[src/rtl/ucsbece154b_icache.sv]
// ucsbece154b_icache: direct-mapped, read-only instruction cache for the fetch stage.
// A hit returns the instruction combinationally from pc_i. A miss stalls fetch
// while the line-fill FSM requests the whole line and writes the beats in order.
// Optional feature: define ICACHE_STATS_EN to add the hit_count_o/miss_count_o ports.
module ucsbece154b_icache #(
  parameter int NUM_SETS       = 8,
  parameter int WORDS_PER_LINE = 4
) (
  input  logic        clk,
  input  logic        reset,
  input  logic [31:0] pc_i,
  output logic [31:0] instr_o,
  output logic        stall_o,
  output logic        mem_req_o,
  output logic [31:0] mem_addr_o,
  input  logic        mem_ready_i,
  input  logic        mem_rvalid_i,
  input  logic [31:0] mem_rdata_i
`ifdef ICACHE_STATS_EN
  ,
  output logic [31:0] hit_count_o,
  output logic [31:0] miss_count_o
`endif
);

  localparam int OFF  = $clog2(WORDS_PER_LINE);
  localparam int IDX  = $clog2(NUM_SETS);
  localparam int TAGW = 32 - OFF - IDX - 2;
  localparam logic [31:0]    NOP       = 32'h0000_0013;
  localparam logic [OFF-1:0] LAST_BEAT = OFF'(WORDS_PER_LINE - 1);

  typedef enum logic [1:0] {
    IDLE,
    REQ,
    FILL
  } state_t;

  state_t state, nextState;

  // Per-set storage.
  logic [NUM_SETS-1:0] valid;
  logic [TAGW-1:0]     tagArr  [NUM_SETS];
  logic [31:0]         dataArr [NUM_SETS][WORDS_PER_LINE];

  // Lookup address fields.
  logic [OFF-1:0]  pcOff;
  logic [IDX-1:0]  pcIdx;
  logic [TAGW-1:0] pcTag;
  logic            unusedPcBits;

  assign pcOff        = pc_i[OFF+1:2];
  assign pcIdx        = pc_i[OFF+IDX+1:OFF+2];
  assign pcTag        = pc_i[31:OFF+IDX+2];
  assign unusedPcBits = &{1'b0, pc_i[1:0]};

  // Fill bookkeeping: the line address latched at miss detection.
  logic [31:0]     lineAddr;
  logic [IDX-1:0]  fillIdx;
  logic [TAGW-1:0] fillTag;
  logic [OFF-1:0]  beatCnt;

  assign fillIdx    = lineAddr[OFF+IDX+1:OFF+2];
  assign fillTag    = lineAddr[31:OFF+IDX+2];
  assign mem_addr_o = lineAddr;

  logic hit, missStart, beatWe, lastBeat;

  // A partial line never hits: its valid bit is only set on the last beat.
  assign hit = (state == IDLE) && valid[pcIdx] && (tagArr[pcIdx] == pcTag);

  // Next-state logic and outputs; reset forces stall/request low.
  // NOTE: every signal gets a default first so this block cannot infer a latch.
  always_comb begin
    nextState = state;
    missStart = 1'b0;
    beatWe    = 1'b0;
    lastBeat  = 1'b0;
    instr_o   = NOP;
    stall_o   = 1'b1;
    mem_req_o = 1'b0;
    unique case (state)
      IDLE: begin
        if (hit) begin
          instr_o = dataArr[pcIdx][pcOff];
          stall_o = 1'b0;
        end else begin
          missStart = 1'b1;
          nextState = REQ;
        end
      end
      REQ: begin
        mem_req_o = 1'b1;
        if (mem_ready_i) nextState = FILL;
      end
      FILL: begin
        if (mem_rvalid_i) begin
          beatWe = 1'b1;
          if (beatCnt == LAST_BEAT) begin
            lastBeat  = 1'b1;
            nextState = IDLE;
          end
        end
      end
      default: nextState = IDLE;
    endcase
    if (reset) begin
      stall_o   = 1'b0;
      mem_req_o = 1'b0;
    end
  end

  // State register, miss address latch, beat counter and valid bits.
  // NOTE: sequential state uses non-blocking assignments so every register samples pre-edge values.
  always_ff @(posedge clk) begin
    if (reset) begin
      state    <= IDLE;
      beatCnt  <= '0;
      lineAddr <= '0;
      valid    <= '0;
    end else begin
      state <= nextState;
      if (missStart) lineAddr <= {pc_i[31:OFF+2], (OFF+2)'(0)};
      if (state == REQ) beatCnt <= '0;
      if (beatWe) beatCnt <= beatCnt + OFF'(1);
      if (lastBeat) valid[fillIdx] <= 1'b1;
    end
  end

  // Tag and data writes during the fill.
  // NOTE: tag/data arrays are not reset; the valid bits alone decide whether a line can hit.
  always_ff @(posedge clk) begin
    if (beatWe && !reset) dataArr[fillIdx][beatCnt] <= mem_rdata_i;
    if (lastBeat && !reset) tagArr[fillIdx] <= fillTag;
  end

`ifdef ICACHE_STATS_EN
  // Wrapping hit/miss statistics counters.
  always_ff @(posedge clk) begin
    if (reset) begin
      hit_count_o  <= '0;
      miss_count_o <= '0;
    end else begin
      if (hit) hit_count_o <= hit_count_o + 32'd1;
      if (missStart) miss_count_o <= miss_count_o + 32'd1;
    end
  end
`endif

endmodule

[config.mk]
export PLATFORM = asap7
export DESIGN_NAME = ucsbece154b_icache
export DESIGN_NICKNAME = d
export VERILOG_FILES = /design/src/rtl/ucsbece154b_icache.sv
export SDC_FILE = /design/constraint.sdc
export NUM_CORES = 1
export LEC_CHECK = 0
export BUFFER_PORTS_ARGS = -buffer_cell BUFx3_ASAP7_75t_R
export CORE_ASPECT_RATIO = 0.5
export CORE_MARGIN = 2
export CORE_UTILIZATION = 55
export CORNER = TC
export CTS_BUF_LIST = BUFx8_ASAP7_75t_R
export DETAILED_ROUTE_END_ITERATION = 12
export PLACE_DENSITY = 0.7
export SYNTH_ARGS = -nofsm -noshare
export SYNTH_HDL_FRONTEND = slang
export SYNTH_SLANG_ARGS = --single-unit
[constraint.sdc]
# times in ps, capacitances in fF
create_clock -name clk -period 540 [get_ports clk]
set_input_delay 81 -clock clk [delete_from_list [all_inputs] [get_ports clk]]
set_output_delay 81 -clock clk [all_outputs]
set_load 2 [all_outputs]
==> results of run 1 <==
-- power by group --
part           internal (mW)  switching [mW]  total (mW)  leakage [nW]
clock network           1.12           0.970        2.09          43.5
logic                  0.289           0.321       0.610           569
registers               2.93          0.0679        2.99           271
-- worst min-delay path, delay by kind of cell --
kind	cells	cell delay, ps
buf+inv	2	33
compound gates	1	30
-- layout make-up --
class,count,area [um2]
Clock buffer,176,30.8
Clock inverter,51,2.35
Fill cell,7730,645
Inverter,527,23.2
Multi-Input combinational cell,4450,419
Sequential cell,1264,369
Tap cell,308,8.98
Tie cell,4,0.175
Timing Repair Buffer,371,38.2
-- flip-flops by register name, summed over array words and instances (netlist names) --
name,count
beatCnt,2
valid,8
mem_addr_o,28
tagArr,200
state,2
dataArr,1024
-- worst max-delay path by stage --
stage | from | endpoint | slack (ps) | depth (start not counted)
finish | pc_i[4] | instr_o[31] | -98 | 9
global route | tagArr[3][5] | instr_o[30] | -62 | 11
CTS | tagArr[7][15] | instr_o[30] | -50 | 11
detailed placement | pc_i[5] | instr_o[3] | -28 | 12
global placement | pc_i[5] | instr_o[3] | -30 | 12
floorplan | pc_i[5] | instr_o[25] | 37 | 12
-- per-stage QoR --
| step | setup WS (ps) | std cells |
|---|---|---|
| floorplan | 37.3 | 6897 |
| global placement | -29.9 | 6877 |
| detailed placement | -28.2 | 6877 |
| CTS | -49.9 | 7144 |
| global route | -61.5 | 7151 |
| finish | -98.3 | 7151 |
-- cells in the mapped netlist (5+ instances only) --
cell type	count
NAND2x1_ASAP7_75t_R	825
BUFx3_ASAP7_75t_R	14
OA211x2_ASAP7_75t_R	521
AO21x1_ASAP7_75t_R	975
AND3x1_ASAP7_75t_R	164
OR2x2_ASAP7_75t_R	16
DFFHQNx1_ASAP7_75t_R	1264
BUFx6f_ASAP7_75t_R	5
BUFx2_ASAP7_75t_R	628
OR4x1_ASAP7_75t_R	5
XNOR2x2_ASAP7_75t_R	9
OR3x1_ASAP7_75t_R	338
AOI211x1_ASAP7_75t_R	8
NOR2x1_ASAP7_75t_R	699
AO32x1_ASAP7_75t_R	11
OAI21x1_ASAP7_75t_R	123
AND4x1_ASAP7_75t_R	13
AND2x2_ASAP7_75t_R	205
OA21x2_ASAP7_75t_R	519
AOI21x1_ASAP7_75t_R	7
INVx1_ASAP7_75t_R	524
-- routing by layer --
metal	global-route usage, %	vias to the layer above
M1	-	22600
M2	30.3	33800
M3	25.1	4138
M5	2.01	0
M7	0	-
M6	0	0
M4	2.44	373
-- cells by family after synthesis --
kind of cell              Yosys count
AOI/OAI and AO/OA                2171
xor gates and xnor gates            9
buffers and inverters            1179
other                               1
and+or+nand+nor                  2270
DFF                              1264
-- repair_timing --
| action | 4_1_cts | 5_1_grt |
|---|---|---|
| gates cloned | 0 | 0 |
| gates resized for setup | 10 | 2 |
| hold endpoints to repair | 35 | 0 |
| hold buffers | 30 | 0 |
| endpoints found under the setup margin | 33 | 33 |
| pin swaps | 7 | 16 |
| setup buffers | 10 | 7 |
==> flow_results.xml, run 1 <==
<?xml version="1.0" encoding="UTF-8"?>
<metrics>
  <group name="run_status">
    <metric name="run_status" unit="">finished, violations left</metric>
    <metric name="failed_checks" unit="">max-slew violations, negative setup slack</metric>
  </group>
  <group name="global_route">
    <metric name="track_usage" unit="%">12.3</metric>
    <metric name="grt_overflow" unit="">0</metric>
    <metric name="grt_start_max_net_pins" unit="">124</metric>
    <metric name="grt_first_pass_wirelength" unit="um">30400</metric>
    <metric name="grt_pass1_vias" unit="">53800</metric>
  </group>
  <group name="layout">
    <metric name="final_cell_utilization_of_the_core" unit="%">58.0</metric>
    <metric name="final_common_cell" unit="">DFFHQNx1_ASAP7_75t_R</metric>
    <metric name="drive_gt1_share" unit="%">26.8</metric>
    <metric name="final_cell_mix" unit="">DFFHQNx1_ASAP7_75t_R, AO21x1_ASAP7_75t_R, NAND2x1_ASAP7_75t_R</metric>
    <metric name="syn_to_final_growth" unit="%">3.77</metric>
    <metric name="num-nets-final" unit="">6832</metric>
    <metric name="final_design_area_no_fill" unit="um2">891</metric>
    <metric name="antenna_cells_inserted" unit="">0</metric>
  </group>
  <group name="clock_tree">
    <metric name="cts.root.buffer_cell" unit="">BUFx8_ASAP7_75t_R</metric>
    <metric name="number_of_buffers_inserted_during_clock_tree_synthesis" unit="">146</metric>
    <metric name="insertion_delay" unit="ps">118</metric>
    <metric name="worst_setup_hold_path_clk_slew" unit="ps">17</metric>
    <metric name="clock_sink_count" unit="">1264</metric>
    <metric name="htree_num_levels" unit="">4</metric>
    <metric name="cts_tree" unit="">built</metric>
    <metric name="cts_buffer_depth" unit="">4</metric>
  </group>
  <group name="logic_synthesis">
    <metric name="synth_seq_area_share" unit="%">42.9</metric>
    <metric name="xor_xnor_fraction_of_synth_area" unit="%">0.168</metric>
    <metric name="synthArstFlopShare" unit="%">0</metric>
    <metric name="average_cell_area_after_synthesis" unit="um2">0.125</metric>
    <metric name="ys_types" unit="">33</metric>
    <metric name="library_cell_with_the_largest_summed_area_after_synthesis" unit="">DFFHQNx1_ASAP7_75t_R</metric>
    <metric name="largest_family_of_logic_cells_by_synthesized_area" unit="">compound AO/OA/AOI/OAI gates</metric>
    <metric name="syn_inst" unit="">6894</metric>
    <metric name="fraction_of_the_mapped_netlist_area_in_simple_logic_gates" unit="%">23.2</metric>
    <metric name="synth-main-ff-cell" unit="">DFFHQNx1_ASAP7_75t_R</metric>
    <metric name="synth_fa_ha_area_share" unit="%">0</metric>
    <metric name="synth_top_area_share" unit="%">42.9</metric>
    <metric name="syn-cell-area" unit="um2">859</metric>
    <metric name="synth_seq_cells" unit="">1264</metric>
    <metric name="complex_gate_fraction_of_the_synthesized_area" unit="%">25.4</metric>
    <metric name="synthesis.yosys.warnings" unit="">1</metric>
    <metric name="synth.top_cells.by_area" unit="">DFFHQNx1_ASAP7_75t_R, AO21x1_ASAP7_75t_R, NAND2x1_ASAP7_75t_R</metric>
  </group>
  <group name="worst_setup_path">
    <metric name="critPathBufInv" unit="">4</metric>
    <metric name="worst_reg_to_reg_setup_slack" unit="ps">93</metric>
    <metric name="critical_path_peak_fanout" unit="">123</metric>
    <metric name="crit_path_top_delay_cell" unit="">OA211x2_ASAP7_75t_R</metric>
    <metric name="worstPathArrival" unit="ps">557</metric>
    <metric name="capturing_element_type_of_the_critical_path" unit="">output port</metric>
    <metric name="r2r_end" unit="">dataArr[4][68]</metric>
    <metric name="path_cells" unit="">BUFx12, BUFx3, BUFx10, OA211x2, OR3x1, AND3x1, OR3x1, AND3x1, BUFx3</metric>
    <metric name="critical_path_class" unit="">in2out</metric>
    <metric name="timing.critical_path.required" unit="ps">459</metric>
    <metric name="cp_slowest_stage_delay" unit="ps">124</metric>
    <metric name="worst_path_dominant_cell_family" unit="">buffers and inverters</metric>
    <metric name="worst_r2r_startpoint" unit="">mem_addr_o[4]</metric>
    <metric name="worst_r2r_path_depth" unit="">6</metric>
    <metric name="timing.critical_path.from_type" unit="">primary input</metric>
  </group>
  <group name="power">
    <metric name="static-leakage-power" unit="nW">883</metric>
    <metric name="max-vdd-ir-drop" unit="uV">3220</metric>
    <metric name="power" unit="mW">5.69</metric>
    <metric name="powerDensity" unit="mW/mm2">6390</metric>
  </group>
  <group name="sta">
    <metric name="worst_slew_margin_rel" unit="%">-23.4</metric>
    <metric name="min_period_over_period" unit="%">118</metric>
    <metric name="final.setup.tns" unit="ps">-1498</metric>
    <metric name="fmax" unit="GHz">1.57</metric>
    <metric name="final.setup.worst_slack" unit="ps">-98.3</metric>
    <metric name="drv_slew" unit="">64</metric>
    <metric name="fin_worst_hold_slack" unit="ps">11.4</metric>
    <metric name="worstMarginPinSlew" unit="ps">395</metric>
    <metric name="clock-skew-final" unit="ps">8.76</metric>
    <metric name="final-setup-viol-count" unit="">33</metric>
    <metric name="rsz0062_at_grt" unit="">yes</metric>
    <metric name="time_the_final_worst_path_needs_with_i_o_delays_and_setup" unit="ps">638</metric>
    <metric name="report.final.hold_viol_count" unit="">0</metric>
  </group>
  <group name="floorplan">
    <metric name="floorplan.die.width" unit="um">59.9</metric>
    <metric name="initial_core_util" unit="%">55.9</metric>
    <metric name="std_cell_rows" unit="">102</metric>
    <metric name="die_h" unit="um">31.9</metric>
    <metric name="io-pin-count" unit="">134</metric>
    <metric name="die_area" unit="mm2">0.00191</metric>
    <metric name="core_region_area" unit="mm2">0.00154</metric>
  </group>
  <group name="run">
    <metric name="drv_cap" unit="">0</metric>
  </group>
  <group name="min_path">
    <metric name="hold_end" unit="">mem_addr_o[17]</metric>
    <metric name="timing.hold.worst.class" unit="">in2reg</metric>
    <metric name="hold_path_cell_cnt" unit="">3</metric>
    <metric name="startpoint_of_the_tightest_hold_check_path" unit="">pc_i[17]</metric>
  </group>
  <group name="routing">
    <metric name="m4RoutedLength" unit="um">2460</metric>
    <metric name="route.antenna.remaining_nets" unit="">0</metric>
    <metric name="length_of_routed_wiring_on_m2" unit="um">7750</metric>
    <metric name="m3_length" unit="um">9820</metric>
    <metric name="drc_errors" unit="">0</metric>
    <metric name="route.final.wire_length" unit="um">20500</metric>
    <metric name="dr.max_layer_used" unit="">M5</metric>
    <metric name="vias_per_cell" unit="">8.51</metric>
    <metric name="first_drt_pass_iteration_count" unit="">4</metric>
    <metric name="wl_per_cell" unit="um">2.87</metric>
    <metric name="detailedRoute.firstIterationViolations" unit="">1391</metric>
    <metric name="route.vias.total" unit="">60900</metric>
  </group>
  <group name="placement">
    <metric name="place.detailed.hpwl" unit="um">12000</metric>
    <metric name="place.gp.congestion" unit="">0.558</metric>
    <metric name="numPortBuffers" unit="">127</metric>
    <metric name="dp_area" unit="um2">854</metric>
  </group>
</metrics>
No activity file was read; power rests on OpenSTA's default activity.
==> inputs of run 2 (changes only) <==
--- a/config.mk
+++ b/config.mk
@@ -6,7 +6,7 @@
 export NUM_CORES = 1
 export LEC_CHECK = 0
 export BUFFER_PORTS_ARGS = -buffer_cell BUFx3_ASAP7_75t_R
-export CORE_ASPECT_RATIO = 0.5
+export CORE_ASPECT_RATIO = 1.4
 export CORE_MARGIN = 2
 export CORE_UTILIZATION = 55
 export CORNER = TC
==> run 2 against run 1 <==
Against the previous run: the flow finishes with violations (negative setup slack); core utilization barely moved; critical path depth did not move; count of clock-buffer cells in the layout rose by 13; cell area rose by 0.78%; combinational power rose by 0.8%; sequential power barely moved; die area fell by 0.77%; critical path type unchanged; largest power group unchanged.
==> flow_results.xml, run 2 (synthesized netlist as in run 1, its figures left out) <==
<?xml version="1.0" encoding="UTF-8"?>
<metrics>
  <group name="global_route">
    <metric name="m3_usage" unit="%">26.7</metric>
    <metric name="grt_overflow" unit="">0</metric>
    <metric name="grt_start_max_net_pins" unit="">137</metric>
    <metric name="grt_first_pass_wirelength" unit="um">30000</metric>
    <metric name="globalRoute.busiestLayer" unit="">M2</metric>
    <metric name="grt_pass1_vias" unit="">52000</metric>
    <metric name="m4_usage" unit="%">2.61</metric>
    <metric name="use_m2" unit="%">29.2</metric>
    <metric name="track_usage" unit="%">12.5</metric>
  </group>
  <group name="floorplan">
    <metric name="io-pin-count" unit="">134</metric>
    <metric name="std_cell_rows" unit="">172</metric>
    <metric name="die_area" unit="mm2">0.00190</metric>
    <metric name="die_h" unit="um">50.8</metric>
    <metric name="floorplan.die.width" unit="um">37.4</metric>
    <metric name="initial_core_util" unit="%">55.5</metric>
    <metric name="core_region_area" unit="mm2">0.00155</metric>
  </group>
  <group name="sta">
    <metric name="worst_slew_margin_rel" unit="%">1.39</metric>
    <metric name="report.final.hold_viol_count" unit="">0</metric>
    <metric name="final-setup-viol-count" unit="">33</metric>
    <metric name="fmax" unit="GHz">1.69</metric>
    <metric name="rsz0062_at_grt" unit="">yes</metric>
    <metric name="drv_slew" unit="">0</metric>
    <metric name="final.setup.worst_slack" unit="ps">-51.9</metric>
    <metric name="min_period_over_period" unit="%">110</metric>
    <metric name="time_the_final_worst_path_needs_with_i_o_delays_and_setup" unit="ps">592</metric>
    <metric name="clock-skew-final" unit="ps">7.99</metric>
    <metric name="worstMarginPinSlew" unit="ps">316</metric>
  </group>
  <group name="routing">
    <metric name="route.final.wire_length" unit="um">20400</metric>
    <metric name="wl_per_cell" unit="um">2.80</metric>
    <metric name="detailedRoute.firstIterationViolations" unit="">1230</metric>
    <metric name="route.antenna.remaining_nets" unit="">0</metric>
    <metric name="first_drt_pass_iteration_count" unit="">5</metric>
    <metric name="route.vias.total" unit="">59400</metric>
    <metric name="drc_errors" unit="">0</metric>
    <metric name="vias_per_cell" unit="">8.15</metric>
  </group>
  <group name="placement">
    <metric name="place.gp.congestion" unit="">0.578</metric>
    <metric name="place.detailed.hpwl" unit="um">11900</metric>
    <metric name="dp_area" unit="um2">857</metric>
    <metric name="numPortBuffers" unit="">127</metric>
  </group>
  <group name="power">
    <metric name="p_seq_share" unit="%">51.6</metric>
    <metric name="power_switching_share" unit="%">23.8</metric>
    <metric name="net-switching-power" unit="mW">1.38</metric>
    <metric name="power" unit="mW">5.80</metric>
    <metric name="powerDensity" unit="mW/mm2">6460</metric>
    <metric name="power.share.clock" unit="%">37.8</metric>
    <metric name="max-vdd-ir-drop" unit="uV">2360</metric>
    <metric name="static-leakage-power" unit="nW">885</metric>
    <metric name="p_int" unit="mW">4.42</metric>
    <metric name="power.share.combinational" unit="%">10.6</metric>
  </group>
  <group name="worst_setup_path">
    <metric name="path_cells" unit="">BUFx12, BUFx3, BUFx10, OA211x2, OR3x1, AND3x1, OR3x1, AND3x1, BUFx3</metric>
    <metric name="worst_reg_to_reg_setup_slack" unit="ps">102</metric>
    <metric name="critPathCapture" unit="">instr_o[16]</metric>
    <metric name="critPathBufInv" unit="">4</metric>
    <metric name="crit_path_top_delay_cell" unit="">OA211x2_ASAP7_75t_R</metric>
    <metric name="critical_path_class" unit="">in2out</metric>
    <metric name="depth_of_the_critical_timing_path_with_buffers_and_inverters_included" unit="">9</metric>
    <metric name="timing.critical_path.from_type" unit="">primary input</metric>
    <metric name="worst_path_dominant_cell_family" unit="">simple AND/OR/NAND/NOR gates</metric>
    <metric name="worst_r2r_path_depth" unit="">12</metric>
    <metric name="critical_path_peak_fanout" unit="">136</metric>
    <metric name="timing.critical_path.required" unit="ps">459</metric>
    <metric name="worstPathArrival" unit="ps">511</metric>
    <metric name="capturing_element_type_of_the_critical_path" unit="">output port</metric>
    <metric name="r2r_end" unit="">mem_addr_o[9]</metric>
    <metric name="cp_slowest_stage_delay" unit="ps">108</metric>
    <metric name="crit_path_start" unit="">pc_i[4]</metric>
    <metric name="worst_r2r_startpoint" unit="">tagArr[2][6]</metric>
  </group>
  <group name="layout">
    <metric name="num-nets-final" unit="">6815</metric>
    <metric name="final_common_cell" unit="">DFFHQNx1_ASAP7_75t_R</metric>
    <metric name="final_cell_mix" unit="">DFFHQNx1_ASAP7_75t_R, AO21x1_ASAP7_75t_R, NAND2x1_ASAP7_75t_R</metric>
    <metric name="max_reg_flops" unit="">1024</metric>
    <metric name="registers.top_by_ff_count" unit="">dataArr</metric>
    <metric name="final_design_area_no_fill" unit="um2">898</metric>
    <metric name="syn_to_final_growth" unit="%">4.58</metric>
    <metric name="antenna_cells_inserted" unit="">0</metric>
    <metric name="drive_gt1_share" unit="%">26.9</metric>
  </group>
  <group name="clock_tree">
    <metric name="clock_sink_count" unit="">1264</metric>
    <metric name="cts_buffer_depth" unit="">3</metric>
    <metric name="worst_setup_hold_path_clk_slew" unit="ps">16</metric>
    <metric name="cts_tree" unit="">built</metric>
    <metric name="cts.root.buffer_cell" unit="">BUFx8_ASAP7_75t_R</metric>
    <metric name="number_of_buffers_inserted_during_clock_tree_synthesis" unit="">145</metric>
    <metric name="htree_num_levels" unit="">4</metric>
    <metric name="insertion_delay" unit="ps">110</metric>
  </group>
  <group name="run_status">
    <metric name="failed_checks" unit="">negative setup slack</metric>
    <metric name="run_status" unit="">finished, violations left</metric>
  </group>
  <group name="run">
    <metric name="drv_cap" unit="">0</metric>
  </group>
  <group name="min_path">
    <metric name="timing.hold.worst.class" unit="">in2reg</metric>
  </group>
</metrics>
-- run 2: final cells by class --
cell class / instances / area (um2)
Tap cell: 431 / 12.6
Timing Repair Buffer: 355 / 38.0
Multi-Input combinational cell: 4450 / 419
Fill cell: 8045 / 649
Tie cell: 4 / 0.175
Clock inverter: 69 / 3.32
Sequential cell: 1264 / 369
Inverter: 527 / 23.3
Clock buffer: 189 / 33.1
-- run 2: how the worst min path moves through the flow --
stage / startpoint / to / slack, ps / cells after the start
final: pc_i[30] / mem_addr_o[30] / 14 / 2
after global routing: pc_i[30] / mem_addr_o[30] / 0.4 / 2
after CTS: pc_i[30] / mem_addr_o[30] / 0.7 / 2
after detailed placement: valid[7] / valid[7] / 52 / 1
after global placement: valid[6] / valid[6] / 51 / 1
after floorplan: valid[7] / valid[7] / 50 / 1
-- run 2: metal layers --
metal,up-vias,wire length (um)
M2,33000,7550
M1,22600,-
M5,2,323
M4,300,2230
M7,-,0
M3,3472,10300
M6,0,0
-- run 2: metrics by stage --
stage / setup TNS [ps] / setup WS [ps] / util, % / cells / hold WS (ps)
floorplan: 0 / 37.3 / - / 6897 / 50.1
global placement: -420 / -18.0 / 55.4 / 6992 / 51.3
detailed placement: -513 / -18.6 / 55.4 / 6992 / 52.4
CTS: -1122 / -39.8 / 58.0 / 7286 / 0.663
global route: -1399 / -54.5 / 58.0 / 7289 / 0.378
finish: -921 / -51.9 / 58.0 / 7289 / 13.8
-- run 2: repair_timing --
action,CTS,global route
setup endpoints to repair,33,33
hold endpoints to repair,31,0
cloned,0,1
pin swaps,13,10
gates resized for setup,13,14
hold buffers,25,0
setup buffers,11,3
-- run 2: power groups by stage --
| stage | clock, mW | combinational, mW | sequential [mW] |
|---|---|---|---|
| 6_report | 2.19 | 0.615 | 3.00 |
| 2_1_floorplan | 0 | 0.518 | 3.08 |
| 5_1_grt | 2.29 | 0.641 | 3.00 |
| 3_3_place_gp | 0 | 0.602 | 3.08 |
| 3_5_place_dp | 0 | 0.605 | 3.08 |
| 4_1_cts | 2.20 | 0.610 | 3.00 |
==> inputs of run 3 (changes only) <==
--- a/config.mk
+++ b/config.mk
@@ -8,11 +8,12 @@
 export BUFFER_PORTS_ARGS = -buffer_cell BUFx3_ASAP7_75t_R
 export CORE_ASPECT_RATIO = 1.4
 export CORE_MARGIN = 2
-export CORE_UTILIZATION = 55
+export CORE_UTILIZATION = 34
 export CORNER = TC
 export CTS_BUF_LIST = BUFx8_ASAP7_75t_R
 export DETAILED_ROUTE_END_ITERATION = 12
-export PLACE_DENSITY = 0.7
+export MAX_ROUTING_LAYER = M5
+export PLACE_DENSITY = 0.47
 export SYNTH_ARGS = -nofsm -noshare
 export SYNTH_HDL_FRONTEND = slang
 export SYNTH_SLANG_ARGS = --single-unit
==> run 3 against run 2 <==
Against the previous run: the run still ends with negative setup slack unresolved; sequential power about the same; cell count increased by 2.9%; total power increased by 2.3%; combinational power increased by 3%; critical path depth increased by 2; fmax decreased by 1.0%; die area increased by 55%; wire length increased by 19%; non-clock buffer count increased by 86; sequential share of layout area decreased by 0.50 points; core utilization decreased by 22 points.
==> flow_results.xml, run 3 (synthesized netlist as in run 1, its figures left out) <==
<?xml version="1.0" encoding="UTF-8"?>
<metrics>
  <group name="clock_tree">
    <metric name="cts.root.buffer_cell" unit="">BUFx8_ASAP7_75t_R</metric>
    <metric name="insertion_delay" unit="ps">123</metric>
    <metric name="worst_setup_hold_path_clk_slew" unit="ps">15</metric>
    <metric name="cts_buffer_depth" unit="">4</metric>
    <metric name="cts_tree" unit="">built</metric>
    <metric name="htree_num_levels" unit="">4</metric>
    <metric name="clock_sink_count" unit="">1264</metric>
    <metric name="number_of_buffers_inserted_during_clock_tree_synthesis" unit="">165</metric>
  </group>
  <group name="power">
    <metric name="power.share.combinational" unit="%">10.7</metric>
    <metric name="power_switching_share" unit="%">24.3</metric>
    <metric name="powerDensity" unit="mW/mm2">6530</metric>
    <metric name="net-switching-power" unit="mW">1.44</metric>
    <metric name="p_seq_share" unit="%">50.5</metric>
    <metric name="static-leakage-power" unit="nW">897</metric>
    <metric name="max-vdd-ir-drop" unit="uV">2200</metric>
    <metric name="p_int" unit="mW">4.49</metric>
    <metric name="power.share.clock" unit="%">38.8</metric>
  </group>
  <group name="routing">
    <metric name="vias_per_cell" unit="">8.00</metric>
    <metric name="wl_per_cell" unit="um">3.23</metric>
    <metric name="detailedRoute.firstIterationViolations" unit="">1147</metric>
    <metric name="route.final.wire_length" unit="um">24200</metric>
    <metric name="route.vias.total" unit="">60000</metric>
    <metric name="drc_errors" unit="">0</metric>
    <metric name="first_drt_pass_iteration_count" unit="">4</metric>
    <metric name="route.antenna.remaining_nets" unit="">0</metric>
  </group>
  <group name="sta">
    <metric name="worst_slew_margin_rel" unit="%">26.5</metric>
    <metric name="drv_slew" unit="">0</metric>
    <metric name="report.final.hold_viol_count" unit="">0</metric>
    <metric name="final-setup-viol-count" unit="">33</metric>
    <metric name="clock-skew-final" unit="ps">8.20</metric>
    <metric name="final.setup.tns" unit="ps">-1617</metric>
    <metric name="worstMarginPinSlew" unit="ps">235</metric>
    <metric name="fmax" unit="GHz">1.67</metric>
    <metric name="time_the_final_worst_path_needs_with_i_o_delays_and_setup" unit="ps">598</metric>
    <metric name="min_period_over_period" unit="%">111</metric>
    <metric name="final.setup.worst_slack" unit="ps">-58.1</metric>
    <metric name="rsz0062_at_grt" unit="">yes</metric>
  </group>
  <group name="run_status">
    <metric name="run_status" unit="">finished, violations left</metric>
    <metric name="failed_checks" unit="">negative setup slack</metric>
  </group>
  <group name="layout">
    <metric name="syn_to_final_growth" unit="%">5.88</metric>
    <metric name="final_common_cell" unit="">DFFHQNx1_ASAP7_75t_R</metric>
    <metric name="num-nets-final" unit="">6921</metric>
    <metric name="drive_gt1_share" unit="%">27.9</metric>
    <metric name="layoutNonFillerInstCount" unit="">7500</metric>
    <metric name="regArea" unit="um2">369</metric>
    <metric name="antenna_cells_inserted" unit="">0</metric>
    <metric name="registers.top_by_ff_count" unit="">dataArr</metric>
    <metric name="max_reg_flops" unit="">1024</metric>
    <metric name="final_cell_mix" unit="">DFFHQNx1_ASAP7_75t_R, AO21x1_ASAP7_75t_R, NAND2x1_ASAP7_75t_R</metric>
    <metric name="fillers" unit="">11900</metric>
    <metric name="area_of_the_multi_input_gates" unit="um2">419</metric>
  </group>
  <group name="floorplan">
    <metric name="core_region_area" unit="mm2">0.00251</metric>
    <metric name="std_cell_rows" unit="">219</metric>
    <metric name="io-pin-count" unit="">134</metric>
    <metric name="die_h" unit="um">63.5</metric>
    <metric name="floorplan.die.width" unit="um">46.5</metric>
    <metric name="die_area" unit="mm2">0.00295</metric>
    <metric name="initial_core_util" unit="%">34.3</metric>
  </group>
  <group name="global_route">
    <metric name="grt_start_max_net_pins" unit="">119</metric>
    <metric name="grt_first_pass_wirelength" unit="um">34100</metric>
    <metric name="track_usage" unit="%">12.3</metric>
    <metric name="grt_pass1_vias" unit="">51900</metric>
    <metric name="grt_overflow" unit="">0</metric>
  </group>
  <group name="worst_setup_path">
    <metric name="timing.critical_path.from_type" unit="">flip-flop</metric>
    <metric name="path_cells" unit="">NAND2x1, OA211x2, OR3x1, OA21x2, XNOR2x2, AND4x2, AND5x2, BUFx6f, BUFx12f, AND3x1, BUFx3</metric>
    <metric name="critical_path_class" unit="">reg2out</metric>
    <metric name="crit_path_top_delay_cell" unit="">DFFHQNx1_ASAP7_75t_R</metric>
    <metric name="timing.critical_path.required" unit="ps">459</metric>
    <metric name="cp_slowest_stage_delay" unit="ps">58</metric>
    <metric name="capturing_element_type_of_the_critical_path" unit="">output port</metric>
    <metric name="worstPathArrival" unit="ps">517</metric>
    <metric name="critical_path_peak_fanout" unit="">11</metric>
    <metric name="worst_r2r_path_depth" unit="">7</metric>
  </group>
  <group name="placement">
    <metric name="place.detailed.hpwl" unit="um">14200</metric>
    <metric name="numPortBuffers" unit="">127</metric>
    <metric name="dpl.cell_count" unit="">7127</metric>
    <metric name="place.gp.congestion" unit="">0.603</metric>
  </group>
  <group name="min_path">
    <metric name="hold_path_cell_cnt" unit="">2</metric>
    <metric name="timing.hold.worst.class" unit="">in2reg</metric>
  </group>
  <group name="run">
    <metric name="drv_cap" unit="">0</metric>
  </group>
</metrics>
-- run 3: changes by cell type in the layout (fill, tap and decap cells not counted), moves of 2 or more --
| cell | delta |
|---|---|
| BUFx2_ASAP7_75t_R | +58 |
| BUFx3_ASAP7_75t_R | +28 |
| BUFx8_ASAP7_75t_R | +10 |
| AND3x1_ASAP7_75t_R | +5 |
| INVx1_ASAP7_75t_R | -5 |
| AND3x2_ASAP7_75t_R | -3 |
| INVx3_ASAP7_75t_R | +3 |
| AND3x4_ASAP7_75t_R | -2 |
| BUFx10_ASAP7_75t_R | +2 |
| BUFx24_ASAP7_75t_R | -2 |
-- run 3: metal layers --
| metal | vias to the layer above | part of all wire [%] | track usage (%) | wire length [um] |
|---|---|---|---|---|
| M7 | - | 0 | - | 0 |
| M1 | 22800 | - | - | - |
| M3 | 2383 | 50 | 19.9 | 12000 |
| M4 | 285 | 6.4 | 1.88 | 1540 |
| M6 | 0 | 0 | - | 0 |
| M2 | 34500 | 42 | 22.5 | 10300 |
| M5 | 0 | 1.7 | 1.41 | 417 |
-- run 3: worst max-delay path: cells and delay by family, from the launching register on --
family          cells  cell delay (ps)
buf+inv             3               68
simple gates        5              165
flops               1               58
compound gates      2               54
xor+xnor            1               28
-- run 3: final cells by class --
type | count | share of cell area (%)
multi-input cells | 4450 | 46.1
flip-flops and latches | 1264 | 40.5
repair buffers | 441 | 4.87
clock buffers | 199 | 3.83
inverters | 527 | 2.56
well taps | 548 | 1.76
clock inverters | 67 | 0.367
tie cells | 4 | 0.0192
-- run 3: per-stage QoR --
step,util [%],total power [mW],cell area (um2),hold WS [ps],worst slack [ps]
final,36.3,5.94,909,16.7,-58.1
after CTS,36.2,5.98,908,0.447,-71.3
after floorplan,-,3.59,859,50.1,37.3
after detailed placement,34.4,3.71,862,51.8,-30.2
after global routing,36.3,6.10,909,6.73,-76.1
after global placement,34.4,3.71,862,51.2,-26.8
-- run 3: worst paths after layout --
kind | to | start | slack [ps]
max | instr_o[17] | tagArr[7][2] | -58
min | dataArr[5][114] | mem_rdata_i[18] | 17
max reg2reg | dataArr[7][13] | state[0] | 65
min reg2reg | valid[7] | valid[7] | 52
-- run 3: power groups by stage --
| stage | sequential [mW] | clock [mW] | combinational (mW) |
|---|---|---|---|
| floorplan | 3.08 | 0 | 0.518 |
| global placement | 3.08 | 0 | 0.623 |
| detailed placement | 3.08 | 0 | 0.623 |
| CTS | 3.00 | 2.34 | 0.637 |
| global route | 3.00 | 2.44 | 0.667 |
| finish | 3.00 | 2.30 | 0.634 |
-- run 3: timing repair --
item / 4_1_cts / 5_1_grt
endpoints found under the setup margin: 33 / 33
pin swaps: 9 / 11
setup buffers: 9 / 13
gates resized for setup: 14 / 0
gates cloned: 2 / 0
hold endpoints to repair: 464 / 0
hold buffers: 83 / 0
